$ cat config.mk
export PLATFORM = asap7
export DESIGN_NAME = digit_serial_addsub
export DESIGN_NICKNAME = d
export VERILOG_FILES = /design/src/rtl/digit_serial_addsub.sv
export SDC_FILE = /design/constraint.sdc
export NUM_CORES = 1
export LEC_CHECK = 0
export BUFFER_PORTS_ARGS = -buffer_cell BUFx4_ASAP7_75t_R
export CAP_MARGIN = 40
export CORE_ASPECT_RATIO = 1.4
export CORE_UTILIZATION = 25
export CORNER = TC
export CTS_CLUSTER_SIZE = 14
export DETAILED_ROUTE_END_ITERATION = 8
export SLEW_MARGIN = 5
export SYNTH_ARGS = -nofsm -noshare
export SYNTH_HDL_FRONTEND = slang
export SYNTH_SLANG_ARGS = --single-unit
$ cat constraint.sdc
# times in ps, capacitances in fF
create_clock -name clk -period 390 [get_ports clk]
set_input_delay 0 -clock clk [delete_from_list [all_inputs] [get_ports clk]]
set_output_delay 0 -clock clk [all_outputs]
set_load 5 [all_outputs]
$ cat src/rtl/digit_serial_addsub.sv
// ---------------------------------------------------------------------------
// digit_serial_addsub
//   Multi-cycle add/subtract unit. It processes DIGIT bits per clock, so one
//   WIDTH-bit operation takes N = WIDTH/DIGIT RUN cycles. A start/busy/done
//   handshake controls it, and every result and flag output is registered.
//
// Parameters
//   WIDTH  operand/result width in bits (>= 2)
//   DIGIT  bits processed per cycle (1 <= DIGIT <= WIDTH, WIDTH % DIGIT == 0)
//
// Ports
//   clk       in   1      system clock, rising edge
//   rst       in   1      synchronous, active-high reset
//   start     in   1      request an operation; sampled only in IDLE
//   sel       in   1      0 = add (x+y), 1 = subtract (x-y); latched with start
//   x         in   WIDTH  operand A; latched with start
//   y         in   WIDTH  operand B; latched with start
//   busy      out  1      high while an operation is in progress
//   done      out  1      one-cycle pulse when sum and flags become valid
//   sum       out  WIDTH  result, modulo 2^WIDTH
//   c_out     out  1      carry out of the MSB (sub: 1 = no borrow)
//   overflow  out  1      signed overflow (carry into MSB ^ carry out of MSB)
//   zero      out  1      sum == 0
// ---------------------------------------------------------------------------
module digit_serial_addsub #(
  parameter int WIDTH = 16,
  parameter int DIGIT = 4
) (
  input  logic             clk,
  input  logic             rst,
  input  logic             start,
  input  logic             sel,
  input  logic [WIDTH-1:0] x,
  input  logic [WIDTH-1:0] y,
  output logic             busy,
  output logic             done,
  output logic [WIDTH-1:0] sum,
  output logic             c_out,
  output logic             overflow,
  output logic             zero
);

  localparam int N  = WIDTH / DIGIT;
  localparam int CW = (N > 1) ? $clog2(N) : 1;
  localparam logic [CW-1:0] LAST = CW'(N - 1);

  typedef enum logic {
    IDLE = 1'b0,
    RUN  = 1'b1
  } state_t;

  state_t state_q, state_d;

  // Operands shift right by one digit per RUN cycle, so the digit being
  // worked on always sits in the low DIGIT bits. The subtract selection is
  // fully captured at accept time by the inverted y and the initial carry,
  // so sel needs no separate register.
  logic [WIDTH-1:0] a_q, b_q;
  logic [WIDTH-1:0] res_q;
  logic             carry_q;
  logic [CW-1:0]    cnt_q;

  logic                   accept;
  logic                   last;
  logic [DIGIT:0]         dsum;
  logic                   msb_cin;
  logic [WIDTH+DIGIT-1:0] res_cat;
  logic [WIDTH-1:0]       res_next;

  // One digit of the addition, including the carry into the next digit.
  assign dsum = {1'b0, a_q[DIGIT-1:0]} + {1'b0, b_q[DIGIT-1:0]}
              + {{DIGIT{1'b0}}, carry_q};

  // Carry into the top bit of the current digit. A sum bit is a ^ b ^ cin,
  // so cin is recovered from the sum bit. In the last digit this is the
  // carry into bit WIDTH-1, which the overflow flag needs.
  assign msb_cin = dsum[DIGIT-1] ^ a_q[DIGIT-1] ^ b_q[DIGIT-1];

  // The new digit enters at the top of the result and older digits move
  // down. After N cycles, digit 0 has reached the LSBs.
  assign res_cat  = {dsum[DIGIT-1:0], res_q};
  assign res_next = res_cat[WIDTH+DIGIT-1:DIGIT];

  always_ff @(posedge clk) begin
    if (rst) state_q <= IDLE;
    else     state_q <= state_d;
  end

  // NOTE: every signal written here gets a default first, so no path through
  // the case can leave it unassigned and infer a latch.
  always_comb begin
    state_d = state_q;
    accept  = 1'b0;
    last    = 1'b0;
    case (state_q)
      IDLE: begin
        if (start) begin
          accept  = 1'b1;
          state_d = RUN;
        end
      end
      RUN: begin
        if (cnt_q == LAST) begin
          last    = 1'b1;
          state_d = IDLE;
        end
      end
      default: state_d = IDLE;
    endcase
  end

  // NOTE: sequential state uses non-blocking assignments. Every register then
  // samples values from before the edge, so the order of statements inside
  // this block does not change the result.
  always_ff @(posedge clk) begin
    if (rst) begin
      // NOTE: the datapath has only flip-flops and no memory array, so every
      // register gets a defined reset value and an aborted operation leaves
      // no stale state.
      a_q      <= '0;
      b_q      <= '0;
      res_q    <= '0;
      carry_q  <= 1'b0;
      cnt_q    <= '0;
      busy     <= 1'b0;
      done     <= 1'b0;
      sum      <= '0;
      c_out    <= 1'b0;
      overflow <= 1'b0;
      zero     <= 1'b0;
    end else begin
      done <= 1'b0;
      if (accept) begin
        // Subtraction is x + ~y + 1; the +1 enters as the initial carry.
        a_q     <= x;
        b_q     <= y ^ {WIDTH{sel}};
        carry_q <= sel;
        res_q   <= '0;
        cnt_q   <= '0;
        busy    <= 1'b1;
      end else if (state_q == RUN) begin
        a_q     <= a_q >> DIGIT;
        b_q     <= b_q >> DIGIT;
        carry_q <= dsum[DIGIT];
        res_q   <= res_next;
        if (last) begin
          cnt_q    <= '0;
          busy     <= 1'b0;
          done     <= 1'b1;
          sum      <= res_next;
          c_out    <= dsum[DIGIT];
          overflow <= msb_cin ^ dsum[DIGIT];
          zero     <= (res_next == '0);
        end else begin
          cnt_q <= cnt_q + 1'b1;
        end
      end
    end
  end

endmodule
$ cat asap7_excerpts/config.mk
# From asap7/config.mk (excerpt)
# The design's config.mk overrides what is set with ?=.
export DONT_USE_CELLS          = *x1p*_ASAP7* *xp*_ASAP7*
export DONT_USE_CELLS          += SDF* ICG*
export IO_PLACER_H             ?= M4
export IO_PLACER_V             ?= M5
export PLACE_DENSITY ?= 0.60
export MIN_ROUTING_LAYER       ?= M2
export MIN_CLK_ROUTING_LAYER   ?= M4
export MAX_ROUTING_LAYER       ?= M7
$ cat asap7_excerpts/tech.lef
# From asap7/lef/asap7_tech_1x_201209.lef (excerpt)
LAYER M2
  TYPE ROUTING ;
  DIRECTION HORIZONTAL ;
  WIDTH 0.018 ;
  PITCH 0.045 0.036 ;
END M2
LAYER M3
  TYPE ROUTING ;
  DIRECTION VERTICAL ;
  PITCH 0.036 ;
  WIDTH 0.018 ;
END M3
LAYER M4
  TYPE ROUTING ;
  DIRECTION HORIZONTAL ;
  PITCH 0.048 ;
  WIDTH 0.024 ;
END M4
LAYER M5
  TYPE ROUTING ;
  DIRECTION VERTICAL ;
  PITCH 0.048 ;
  WIDTH 0.024 ;
END M5
LAYER M6
  TYPE ROUTING ;
  DIRECTION HORIZONTAL ;
  PITCH 0.064 ;
  WIDTH 0.032 ;
END M6
LAYER M7
  TYPE ROUTING ;
  DIRECTION VERTICAL ;
  PITCH 0.064 ;
  WIDTH 0.032 ;
  TYPE ROUTING ;
  DIRECTION VERTICAL ;
END M7
# From asap7/lef/asap7sc7p5t_28_R_1x_220121a.lef (excerpt)
SITE asap7sc7p5t
  CLASS CORE ;
  SIZE 0.054 BY 0.270 ;
END asap7sc7p5t
$ cat asap7_excerpts/setRC.tcl
# From asap7/setRC.tcl (excerpt)
# kohm/um and fF/um, for estimates until the routed wires are extracted.
set_layer_rc -layer M2 -resistance 4.62311E-02 -capacitance 1.84542E-01
set_layer_rc -layer M3 -resistance 3.63251E-02 -capacitance 1.53955E-01
set_layer_rc -layer M4 -resistance 2.03083E-02 -capacitance 1.89434E-01
set_layer_rc -layer M5 -resistance 1.93005E-02 -capacitance 1.71593E-01
set_layer_rc -layer M6 -resistance 1.18619E-02 -capacitance 1.76146E-01
set_layer_rc -layer M7 -resistance 1.25311E-02 -capacitance 1.47030E-01
set_wire_rc -signal -resistance 3.23151E-02 -capacitance 1.73323E-01
set_wire_rc -clock -resistance 5.13971E-02 -capacitance 1.44549E-01
$ cat asap7_excerpts/cells.lib
/* An excerpt, not the whole library; the values are those that the flow read. It holds, for a
   selection of cell families, the type with the most instances after synthesis (run 1). It also
   covers part of the worst setup path after layout (run 1). Some of that path's arcs have their
   delay table, with only the index points near the path's slews and loads. Of an arc's conditions,
   only those that set its delay on the path are kept. Units and nominal conditions, the same in
   each file, are given once. Other cells, attributes and tables are omitted. */
/* asap7/lib/NLDM/asap7sc7p5t_AO_RVT_TT_nldm_211120.lib.gz */
library (asap7sc7p5t_AO_RVT_TT_nldm_211120) {
  delay_model : table_lookup;
  capacitive_load_unit (1,ff);
  leakage_power_unit : "1pW";
  time_unit : "1ps";
  voltage_unit : "1V";
  input_threshold_pct_fall : 50;
  input_threshold_pct_rise : 50;
  nom_temperature : 25;
  nom_voltage : 0.7;
  output_threshold_pct_fall : 50;
  output_threshold_pct_rise : 50;
  slew_lower_threshold_pct_fall : 10;
  slew_lower_threshold_pct_rise : 10;
  slew_upper_threshold_pct_fall : 90;
  slew_upper_threshold_pct_rise : 90;
  operating_conditions (PVT_0P7V_25C) {
    process : 1;
    temperature : 25;
    voltage : 0.7;
  }
  lu_table_template (delay_template_7x7_x1) {
    variable_1 : input_net_transition;
    variable_2 : total_output_net_capacitance;
  }
  cell (AO21x2_ASAP7_75t_R) {
    area : 0.10206;
    pin (Y) {
      direction : output;
      function : "(A1 * A2) + (B)";
      max_capacitance : 92.16;
      timing () {
        related_pin : "A2";
        timing_sense : positive_unate;
        timing_type : combinational;
        cell_rise (delay_template_7x7_x1) {
          index_1 ("5, 10, 20, 40");
          index_2 ("1.44, 2.88, 5.76");
          values ( \
            "20.2713, 23.9387, 30.2873", \
            "21.8529, 25.5125, 31.8689", \
            "24.8748, 28.5894, 34.9262", \
            "30.2295, 33.9394, 40.3208" \
          );
        }
      }
    }
    pin (A1) {
      direction : input;
      capacitance : 0.556339;
    }
    pin (A2) {
      direction : input;
      capacitance : 0.5718;
    }
    pin (B) {
      direction : input;
      capacitance : 0.572446;
    }
  }
}
/* asap7/lib/NLDM/asap7sc7p5t_INVBUF_RVT_TT_nldm_220122.lib.gz */
library (asap7sc7p5t_INVBUF_RVT_TT_nldm_211120) {
  lu_table_template (delay_template_7x7_x1) {
    variable_1 : input_net_transition;
    variable_2 : total_output_net_capacitance;
  }
  cell (BUFx2_ASAP7_75t_R) {
    area : 0.0729;
    leakage_power () {
      value : 136.426;
    }
    pin (Y) {
      direction : output;
      function : "A";
      max_capacitance : 92.16;
    }
    pin (A) {
      direction : input;
      capacitance : 0.534279;
    }
  }
  cell (INVx1_ASAP7_75t_R) {
    area : 0.04374;
    leakage_power () {
      value : 51.1588;
    }
    pin (Y) {
      direction : output;
      function : "!A";
      max_capacitance : 46.08;
      timing () {
        related_pin : "A";
        timing_sense : negative_unate;
        timing_type : combinational;
        cell_rise (delay_template_7x7_x1) {
          index_1 ("10, 20, 40");
          index_2 ("1.44, 2.88");
          values ( \
            "11.6159, 17.3129", \
            "15.2686, 21.1646", \
            "20.6986, 28.2361" \
          );
        }
      }
    }
    pin (A) {
      direction : input;
      capacitance : 0.619928;
    }
  }
}
/* asap7/lib/NLDM/asap7sc7p5t_OA_RVT_TT_nldm_211120.lib.gz */
library (asap7sc7p5t_OA_RVT_TT_nldm_211120) {
  cell (OA211x2_ASAP7_75t_R) {
    area : 0.11664;
    leakage_power () {
      value : 158.446;
    }
    pin (Y) {
      direction : output;
      function : "(A1 * B * C) + (A2 * B * C)";
      max_capacitance : 92.16;
    }
    pin (A1) {
      direction : input;
      capacitance : 0.488092;
    }
    pin (A2) {
      direction : input;
      capacitance : 0.516908;
    }
    pin (B) {
      direction : input;
      capacitance : 0.393812;
    }
    pin (C) {
      direction : input;
      capacitance : 0.404454;
    }
  }
}
/* asap7/lib/NLDM/asap7sc7p5t_SEQ_RVT_TT_nldm_220123.lib */
library (asap7sc7p5t_SEQ_RVT_TT_nldm_220123) {
  lu_table_template (delay_template_7x7) {
    variable_1 : input_net_transition;
    variable_2 : total_output_net_capacitance;
  }
  cell (DFFHQNx1_ASAP7_75t_R) {
    area : 0.2916;
    leakage_power () {
      value : 229.737;
    }
    pin (QN) {
      direction : output;
      function : "IQN";
      max_capacitance : 46.08;
      timing () {
        related_pin : "CLK";
        timing_sense : non_unate;
        timing_type : rising_edge;
        cell_fall (delay_template_7x7) {
          index_1 ("20, 40, 80");
          index_2 ("1.44, 2.88");
          values ( \
            "55.6394, 63.9543", \
            "61.2689, 69.5821", \
            "69.0054, 77.3232" \
          );
        }
      }
    }
    pin (CLK) {
      direction : input;
      capacitance : 0.474736;
    }
    pin (D) {
      direction : input;
      capacitance : 0.558822;
    }
    ff (IQN,IQNN) {
      clocked_on : "CLK";
      next_state : "!D";
    }
  }
}
/* asap7/lib/NLDM/asap7sc7p5t_SIMPLE_RVT_TT_nldm_211120.lib.gz */
library (asap7sc7p5t_SIMPLE_RVT_TT_nldm_211120) {
  lu_table_template (delay_template_7x7_x1) {
    variable_1 : input_net_transition;
    variable_2 : total_output_net_capacitance;
  }
  cell (AND3x1_ASAP7_75t_R) {
    area : 0.08748;
    pin (Y) {
      direction : output;
      function : "(A * B * C)";
      max_capacitance : 46.08;
      timing () {
        related_pin : "B";
        timing_sense : positive_unate;
        timing_type : combinational;
        cell_rise (delay_template_7x7_x1) {
          index_1 ("10, 20");
          index_2 ("0.72, 1.44");
          values ( \
            "24.1001, 27.8392", \
            "26.3619, 30.0796" \
          );
        }
      }
    }
    pin (A) {
      direction : input;
      capacitance : 0.589755;
    }
    pin (B) {
      direction : input;
      capacitance : 0.553015;
    }
    pin (C) {
      direction : input;
      capacitance : 0.55229;
    }
  }
  cell (FAx1_ASAP7_75t_R) {
    area : 0.20412;
    pin (CON) {
      direction : output;
      function : "(!A * !B) + (!A * !CI) + (!B * !CI)";
      max_capacitance : 46.08;
      timing () {
        related_pin : "B";
        timing_sense : negative_unate;
        timing_type : combinational;
        when : "(A * !CI)";
        cell_fall (delay_template_7x7_x1) {
          index_1 ("20, 40");
          index_2 ("1.44, 2.88");
          values ( \
            "24.7767, 33.1976", \
            "31.0518, 39.6323" \
          );
        }
      }
    }
    pin (SN) {
      direction : output;
      function : "(A * B * !CI) + (A * !B * CI) + (!A * B * CI) + (!A * !B * !CI)";
      max_capacitance : 46.08;
    }
    pin (A) {
      direction : input;
      capacitance : 1.82696;
    }
    pin (B) {
      direction : input;
      capacitance : 1.99671;
    }
    pin (CI) {
      direction : input;
      capacitance : 1.49446;
    }
  }
  cell (NAND2x1_ASAP7_75t_R) {
    area : 0.08748;
    leakage_power () {
      value : 91.2355;
    }
    pin (Y) {
      direction : output;
      function : "(!A) + (!B)";
      max_capacitance : 46.08;
    }
    pin (A) {
      direction : input;
      capacitance : 0.990183;
    }
    pin (B) {
      direction : input;
      capacitance : 0.990331;
    }
  }
}
# --- Cells and area after synthesis (run 1), for the excerpt's cell types ---
synth_cells_by_type:
  columns: ["lib_cell", "count", "total_area_um2"]
  rows:
  - ["DFFHQNx1", 69, 20.120]
  - ["NAND2x1", 54, 4.724]
  - ["OA211x2", 47, 5.482]
  - ["INVx1", 47, 2.056]
  - ["BUFx2", 15, 1.094]
  - ["FAx1", 3, 0.612]
  - ["AND3x1", 3, 0.262]
  - ["AO21x2", 1, 0.102]
  - ["types not in the excerpt (21)", 92, 12.335]
  - ["total", 331, 46.787]

# --- Cell delays on the worst setup path of the routed design (run 1) ---
# Extracted parasitics: loads include the wires, and delays are computed at the effective capacitance, not at the whole load.
layout_launch:
  path_type: "register -> register"
  launch_clock_arrival_ps: 60.8
layout_path_arcs:
  columns: ["lib_cell", "pins", "edges", "wire_delay_in_ps", "input_slew_ps", "load_cap_fF", "cell_delay_ps"]
  rows:
  - ["DFFHQNx1", "CLK to QN", "rise to fall", 0.0, 21.8, 1.80, 58.2]
  - ["INVx1", "A to Y", "fall to rise", 0.1, 28.0, 2.11, 20.4]
  - ["FAx1", "B to CON", "rise to fall", 0.2, 25.5, 1.79, 28.6]
  - ["MAJx2", "C to Y", "fall to fall", 0.1, 36.2, 1.09, 35.0]
  - ["MAJx2", "C to Y", "fall to fall", 0.1, 11.2, 1.74, 29.8]
  - ["INVx1", "A to Y", "fall to rise", 0.1, 13.7, 1.58, 13.5]
  - ["FAx1", "CI to SN", "rise to rise", 0.1, 17.7, 2.90, 76.6]
  - ["AND4x1", "C to Y", "rise to rise", 0.2, 91.3, 0.69, 41.3]
  - ["AND3x1", "B to Y", "rise to rise", 0.1, 15.8, 0.69, 25.3]
  - ["AO21x2", "A2 to Y", "rise to rise", 0.1, 12.4, 0.63, 20.5]
layout_path_end:
  arrival_ps: 411.0
  required_time_ps: 441.2
  path_slack_ps: 30.2

==> results of run 1 <==
## area by class of cell
cell class              count  area (um^2)
repair buffers             90         8.25
fillers                   864          125
clock inverters             3        0.262
multi-input cells         188         22.2
flip-flops and latches     69         20.1
inverters                  50         2.27
clock buffers              12         1.91
well taps                 118         3.44
## registers in the layout, summed over array words and instances, names as in the netlist
register and flops:
c_out 1, overflow 1, done 1, res_q 12, state_q 1, busy 1, carry_q 1, cnt_q 2
a_q 16, zero 1, sum 16, b_q 16
## Yosys cell counts (5+ instances only)
master	number	area [um^2]
XNOR2x1_ASAP7_75t_R	5	0.875
OAI22x1_ASAP7_75t_R	18	2.62
OA211x2_ASAP7_75t_R	47	5.48
NAND2x1_ASAP7_75t_R	54	4.72
BUFx6f_ASAP7_75t_R	5	0.729
AOI211x1_ASAP7_75t_R	13	2.27
AO21x1_ASAP7_75t_R	8	0.700
XNOR2x2_ASAP7_75t_R	14	2.25
INVx1_ASAP7_75t_R	47	2.06
BUFx2_ASAP7_75t_R	15	1.09
DFFHQNx1_ASAP7_75t_R	69	20.1
## power groups by stage
stage	clock, mW	sequential [mW]	combinational [mW]
floorplan	0	0.238	0.0676
global placement	0	0.240	0.0809
detailed placement	0	0.240	0.0813
CTS	0.181	0.232	0.0864
global route	0.187	0.232	0.0907
finish	0.179	0.231	0.0858
## worst max-delay path by stage
stage	start	endpoint	slack, ps	cells past startpoint
global route	b_q[0]	zero	20	9
global placement	b_q[0]	zero	35	9
detailed placement	b_q[0]	zero	32	9
floorplan	b_q[0]	zero	45	9
finish	b_q[0]	zero	30	9
CTS	b_q[0]	zero	30	9
## critical path, stage by stage, from the launching register on
cell,delay (ps)
DFFHQNx1_ASAP7_75t_R,58
INVx1_ASAP7_75t_R,20
FAx1_ASAP7_75t_R,29
MAJx2_ASAP7_75t_R,35
MAJx2_ASAP7_75t_R,30
INVx1_ASAP7_75t_R,14
FAx1_ASAP7_75t_R,77
AND4x1_ASAP7_75t_R,41
AND3x1_ASAP7_75t_R,25
AO21x2_ASAP7_75t_R,21
## metal layers
metal / GRT usage / vias to the layer above
M1: - / 1251
M2: 0.0826 / 1661
M3: 0.0996 / 97
M4: 0.0187 / 36
M5: 0.0159 / 0
M6: 0 / 0
M7: 0 / -
## stage by stage
stage / setup WS, ps / instance area [um^2] / instances / util
after detailed placement: 31.6 / 54.1 / 485 / 0.295
after global placement: 35.0 / 54.1 / 485 / 0.295
final: 30.2 / 58.5 / 530 / 0.319
after CTS: 30.4 / 58.3 / 528 / 0.318
after floorplan: 44.7 / 46.8 / 331 / -
after global routing: 20.3 / 58.5 / 530 / 0.319
## timing repair
item,4_1_cts,5_1_grt
gates resized for setup,0,0
endpoints found under the hold margin,17,2
hold buffers,28,2
## cells by family after synthesis
group           share of synthesized area
simple gates                        0.136
compound gates                      0.250
flops                               0.430
buf+inv                            0.0950
fa+ha+maj                          0.0187
xor+xnor                           0.0701
==> summary by stage, run 1 <==
Logic synthesis
The cell count after synthesis is approximately 330. For this run, the number of Yosys warnings is 1. Averaged over all synthesized cells, the footprint is 0.141 um^2. The share of the Yosys chip area taken by registers is 0.430. The register bit count reported by yosys is 69. The synthesized netlist net count is 370. The synthesized netlist contains 29 unique library cells. After synthesis, the share of flip-flops with an asynchronous set or reset is 0.

The cell area after technology mapping is 46.8 um^2. Among all flip-flop cells after synthesis, the most frequent one is DFFHQNx1_ASAP7_75t_R.

Drt
The overall via count from detail_route is 3045. The iteration-0 DRC count of the detailed router is 84. After detailed routing, the number of vias per cell comes to 5.75.

For this run, design rule violations remaining after detail routing come to 0. Summed over all nets, wire length on M4 after detailed routing comes to 49 um. The routed wire length on M3 is 462 um. The routed length on M2 is 322 um. Routed signal wires occupy layers up through M5. The total wire length after detailed routing is 863 um. Before antenna repair, the detailed router went through 4 iterations. Once detail routing completed, the nets flagged for antenna violations numbered 0. The detail-routed net length per standard cell is ~1.6 um.

STA
Clock skew on the completed layout was measured at between 4 and 5 ps. The summed negative setup slack over all endpoints is 0 ps. In the finished design, the share of the clock period the worst path needs comes to 0.923.

The count of pins over their slew limit is 0. Derived from the worst setup path, the maximum achievable clock frequency is 2780 MHz. The transition time at the pin with the least slew margin is around 150 ps. The time the final worst path needs with I/O delays and setup is 360 ps. Setup repair after global routing left no endpoint under its margin. The worst slack on hold paths is 2.72 ps. The hold violation count in the final report is 0. The worst-case headroom to the max-slew limit is 0.526. Setup violations remaining at the end of the flow were counted as 0.

Outcome
The flow ran to the end, and the final reports show no timing, DRC or antenna violations.

Setup path
In this run the critical register-to-register path is launched from b_q[0]. The endpoint required time on the critical path is 441 ps. The worst setup path is captured at a flip-flop. The type of the worst setup path is reg -> reg. In this run the register-to-register setup slack is 30 ps. The number of cells on the worst reg-to-reg path is 9. The data arrival time at the worst-slack endpoint is approximately 410 ps. STA classifies the critical path startpoint as a flip-flop.

Along the worst path, the maximum fanout reaches 3. The terminus of the critical flop-to-flop path is zero.

Global route
The global-route usage over all layers is 0.0447. Entering global routing, the biggest net connects 54 pins. The via count of the first global-routing pass is 3161. The first global-routing pass estimated 1390 um of wire. The total overflow left after global routing is 0.

Power and ir drop
Power comes to 0.496 mW. The share of total power dissipated in sequential elements is 0.466. The power density over the cells is 8490 mW/mm^2. IR analysis of the VDD net gives a maximum drop of 0.00245 V.

The clock share of power is 0.361. The share of total power dissipated in combinational logic is 0.173. For this design the total switching power over the nets is 0.127 mW. Summed over all cells, the static leakage comes to around 49 nW. The net switching fraction of the power is 0.256. Internal power comes to 0.369 mW.

Floorplan
The area enclosed by the die boundary is 247 um^2. The starting density of the core is 0.255. The width of the die is ~14 um. The number of cell rows is 59.

57 I/O pins were placed. The overall die height is 18.2 um. The total area inside the core boundary comes to 183 um^2.

Placed design
The final RePlAce weighted congestion is 0.507. The sum of net half-perimeters after detailed placement is 630 um. The number of buffers added on ports is 56.

Worst hold path
The capture endpoint of the worst hold path is a_q[1]. The hold-critical path depth is 5. The min-delay analysis places its worst path in the category in -> reg. The startpoint of the tightest hold check path is x[1].

Final layout
In the layout the commonest cells are DFFHQNx1_ASAP7_75t_R (69), BUFx4_ASAP7_75t_R (65), NAND2x1_ASAP7_75t_R (54). From synthesis to final layout, the design area changed by 25.0%. The final layout contains 447 nets. Of the cells placed in the final design, the portion with a size suffix greater than 1 is 0.439. The count of inserted antenna diode cells is 0. The commonest non-fill, non-tap cell in the layout is DFFHQNx1_ASAP7_75t_R.

Clock tree
The number of levels in the clock H-tree is 3. In this run the deepest clock path goes through 2 buffers. The clock slew seen by the registers of the worst setup and hold paths is 22 ps. The library cell used as clock root buffer is BUFx4_ASAP7_75t_R. Buffers inserted during clock tree synthesis total 9.

The count of clock tree sinks is 69. TritonCTS built the clock tree. The setup fix buffers added after clock tree synthesis is 0.

For the worst-skew pair, the clock arrives at the later sink with an insertion delay of 62 ps.

Flow run
The tool flagged a number of max-cap violations equal to 0.
No activity file was read; power rests on OpenSTA's default activity.
==> run 2, diff against run 1 <==
--- a/config.mk
+++ b/config.mk
@@ -7,11 +7,14 @@
 export LEC_CHECK = 0
 export BUFFER_PORTS_ARGS = -buffer_cell BUFx4_ASAP7_75t_R
 export CAP_MARGIN = 40
+export CELL_PAD_IN_SITES_DETAIL_PLACEMENT = 2
+export CELL_PAD_IN_SITES_GLOBAL_PLACEMENT = 2
 export CORE_ASPECT_RATIO = 1.4
-export CORE_UTILIZATION = 25
+export CORE_UTILIZATION = 38
 export CORNER = TC
 export CTS_CLUSTER_SIZE = 14
 export DETAILED_ROUTE_END_ITERATION = 8
+export PLACE_DENSITY_LB_ADDON = 0.1
 export SLEW_MARGIN = 5
 export SYNTH_ARGS = -nofsm -noshare
 export SYNTH_HDL_FRONTEND = slang
==> run 2 against run 1 <==
Against the previous run: fmax fell by 1.4%; wire length is 7.5% higher; cell count down 4.5%; clock-buffer cell count increased by 3; die area fell by 30%; global-route usage up 2.6 points; clock skew shrank 0.14 ps; via count decreased by 1.0%; clock power is 6% lower; sequential power hardly changed; largest power group unchanged; highest routed layer unchanged.
==> summary by stage, run 2 (synthesized netlist as in run 1, its figures left out) <==
Outcome
The run finished with clean final reports.

Clock tree
The library cell used as clock root buffer is BUFx4_ASAP7_75t_R. The clock drives 69 sinks. After clock tree synthesis, the setup repair step added 0 buffers. The clock insertion delay at the later pin of the skew report is between 60 and 70 ps. After clock tree synthesis, the clock-pin slew on the worst setup and hold paths is around 23 ps. The number of hold buffers added after CTS was 26. The post-CTS resize count is 0. The TritonCTS clock tree is built. The maximum buffer depth of the clock tree is 2.

In this run, CTS created clock tree buffers numbering 9. The clock tree synthesis step divided the H-tree into 3 levels.

Setup path
The endpoint identified for the worst register-to-register timing path is zero. The type of the worst setup path is reg -> reg. The endpoint required time on the critical path is about 440 ps. For the worst setup path, the data arrival time is 415 ps. For flop-to-flop paths, the worst setup slack is 25 ps. In this run the worst path has a maximum fanout of 3. The kind of start point of the critical path is a flip-flop.

The launching point of the worst reg2reg path is b_q[0]. Measured in cells, the most critical reg-to-reg path has a length of 9. The worst setup path is captured at a flip-flop. In this run the worst setup path begins at b_q[0].

Placed design
Before CTS, the worst setup slack after placement is 23.1 ps. The number of cells in the design after placement is 463. The number of buffers added on ports is 56. The sum of net half-perimeters after detailed placement is 648 um. The placed instances occupy a cell area of 53.6 um^2. The congestion estimate from routability-driven global placement came to 0.525.

Drt
For this block, the initial DRC count from the detailed router was ~130. For this run, design rule violations remaining after detail routing come to 0. The overall via count from detail_route is about 3000. The routed via count divided by cell count is 5.96.

The number of iterations in the first detailed-routing pass is 4. The count of nets left with antenna violations once routing finished came out at 0. After detailed routing, the total wire length is 928 um. Dividing the detail-routed wire length by the instance count gives 1.83 um.

Power and ir drop
The analysis attributes to net switching a power of 0.123 mW. The sequential share of power is 0.474. Of the total power, the share spent switching nets is 0.253. The power density over the cells is 8450 mW/mm^2. The share of total power dissipated in the clock network is 0.347. The combinational fraction of design power is 0.179.

Summed over all cells, the static leakage comes to slightly below 50 nW. Summing internal, switching and leakage power gives between 0.4 and 0.5 mW. Across the VDD grid, the largest voltage drop is around 0.0032 V.

The internal portion of the total power is 0.363 mW.

Worst hold path
The worst hold path terminates at a_q[9]. The startpoint of the tightest hold check path is x[9]. The hold-critical path depth is 5. The min-delay analysis places its worst path in the category in -> reg.

Global route
The via count of the first global-routing pass is 3196. The global-route usage over all layers is 0.0706. The first global-routing pass estimated 1500 um of wire. Global routing finished with a remaining overflow of 0.

Entering global routing, the biggest net connects 54 pins.

Floorplan
The starting density of the core is 0.386. For this design the top-level I/O count stands at 57. The die covers 172 um^2. From bottom edge to top edge, the die measures 15.1 um. The die is ~11 um wide. The number of cell rows is 48. The core outline area is 121 um^2.

STA
On the final layout, the worst clock skew is a little under 4 ps. The worst path setup slack after routing is 25.3 ps. The worst path in the final design needs a cycle of 365 ps, including I/O delays and setup. In this run the tightest slew margin relative to its limit is 0.575. Derived from the worst setup path, the maximum achievable clock frequency is 2740 MHz. The summed negative setup slack over all endpoints is 0 ps. The hold violation count in the final report was 0. The transition time at the pin with the least slew margin is 136 ps. In the finished design, the share of the clock period the worst path needs comes to 0.935. Setup violations remaining at the end of the flow were counted as 0.

The count of pins over their slew limit is 0. Setup repair after global routing left no endpoint under its margin.

Final layout
The final layout contains 444 nets. The layout cell share with drive strength beyond 1 is 0.437. The filler cell count is roughly 800.

The commonest non-fill, non-tap cell in the layout is DFFHQNx1_ASAP7_75t_R. The final non-filler cell area is between 50 and 60 um^2. The count of placed standard cells in the final layout, fillers left out is 506. 0 antenna diodes ended up in the layout. The largest registers in the layout are a_q x16, b_q x16, sum x16. The library cells used most frequently in the layout, excluding fill and tap cells, are DFFHQNx1_ASAP7_75t_R (69), BUFx4_ASAP7_75t_R (65), NAND2x1_ASAP7_75t_R (54). From synthesis to final layout, the design area changed by 23.2%.

Flow run
Max-cap violations in this run came to 0.
run 2: worst max-delay path, stage by stage (launching register included):
cell and delay (ps):
DFFHQNx1_ASAP7_75t_R 58, INVx1_ASAP7_75t_R 20, FAx1_ASAP7_75t_R 29, MAJx2_ASAP7_75t_R 35, MAJx2_ASAP7_75t_R 30, INVx1_ASAP7_75t_R 13
FAx1_ASAP7_75t_R 80, AND4x1_ASAP7_75t_R 41, AND3x1_ASAP7_75t_R 25, AO21x2_ASAP7_75t_R 21
run 2: per-stage QoR:
stage | hold slack, ps | util
3_5_place_dp | 43.3 | 0.443
2_1_floorplan | 14.1 | -
5_1_grt | 0.565 | 0.476
4_1_cts | 0.409 | 0.475
6_report | 1.92 | 0.476
3_3_place_gp | 43.1 | 0.443
run 2: how the worst max path moves through the flow:
stage	cells after the start	slack [ps]	end
final	9	25	zero
after global routing	9	11	zero
after CTS	9	22	zero
after detailed placement	9	23	zero
after global placement	9	33	zero
after floorplan	9	45	zero
run 2: metal layers:
layer,track usage,share of wire,wire length (um),vias up
M1,-,-,-,1243
M2,0.124,0.33,309,1636
M3,0.161,0.56,522,93
M4,0.0200,0.050,46,42
M5,0.0346,0.053,49,0
M6,0,0,0,0
M7,0,0,0,-
run 2: layout make-up:
class                      count  area (um^2)  share of cell area
tap                           96         2.80              0.0486
multi-input combinational    188         22.2               0.386
clock inverter                 1       0.0729             0.00127
clock buffer                  15         1.98              0.0344
inverter                      50         2.27              0.0395
timing repair buffer          87         8.15               0.141
sequential                    69         20.1               0.349
run 2: power groups by stage:
stage / Sequential, mW / Combinational (mW) / Clock [mW]
after floorplan: 0.238 / 0.0676 / 0
after global placement: 0.239 / 0.0825 / 0
after detailed placement: 0.239 / 0.0834 / 0
after CTS: 0.231 / 0.0881 / 0.172
after global routing: 0.232 / 0.0923 / 0.177
final: 0.231 / 0.0872 / 0.169
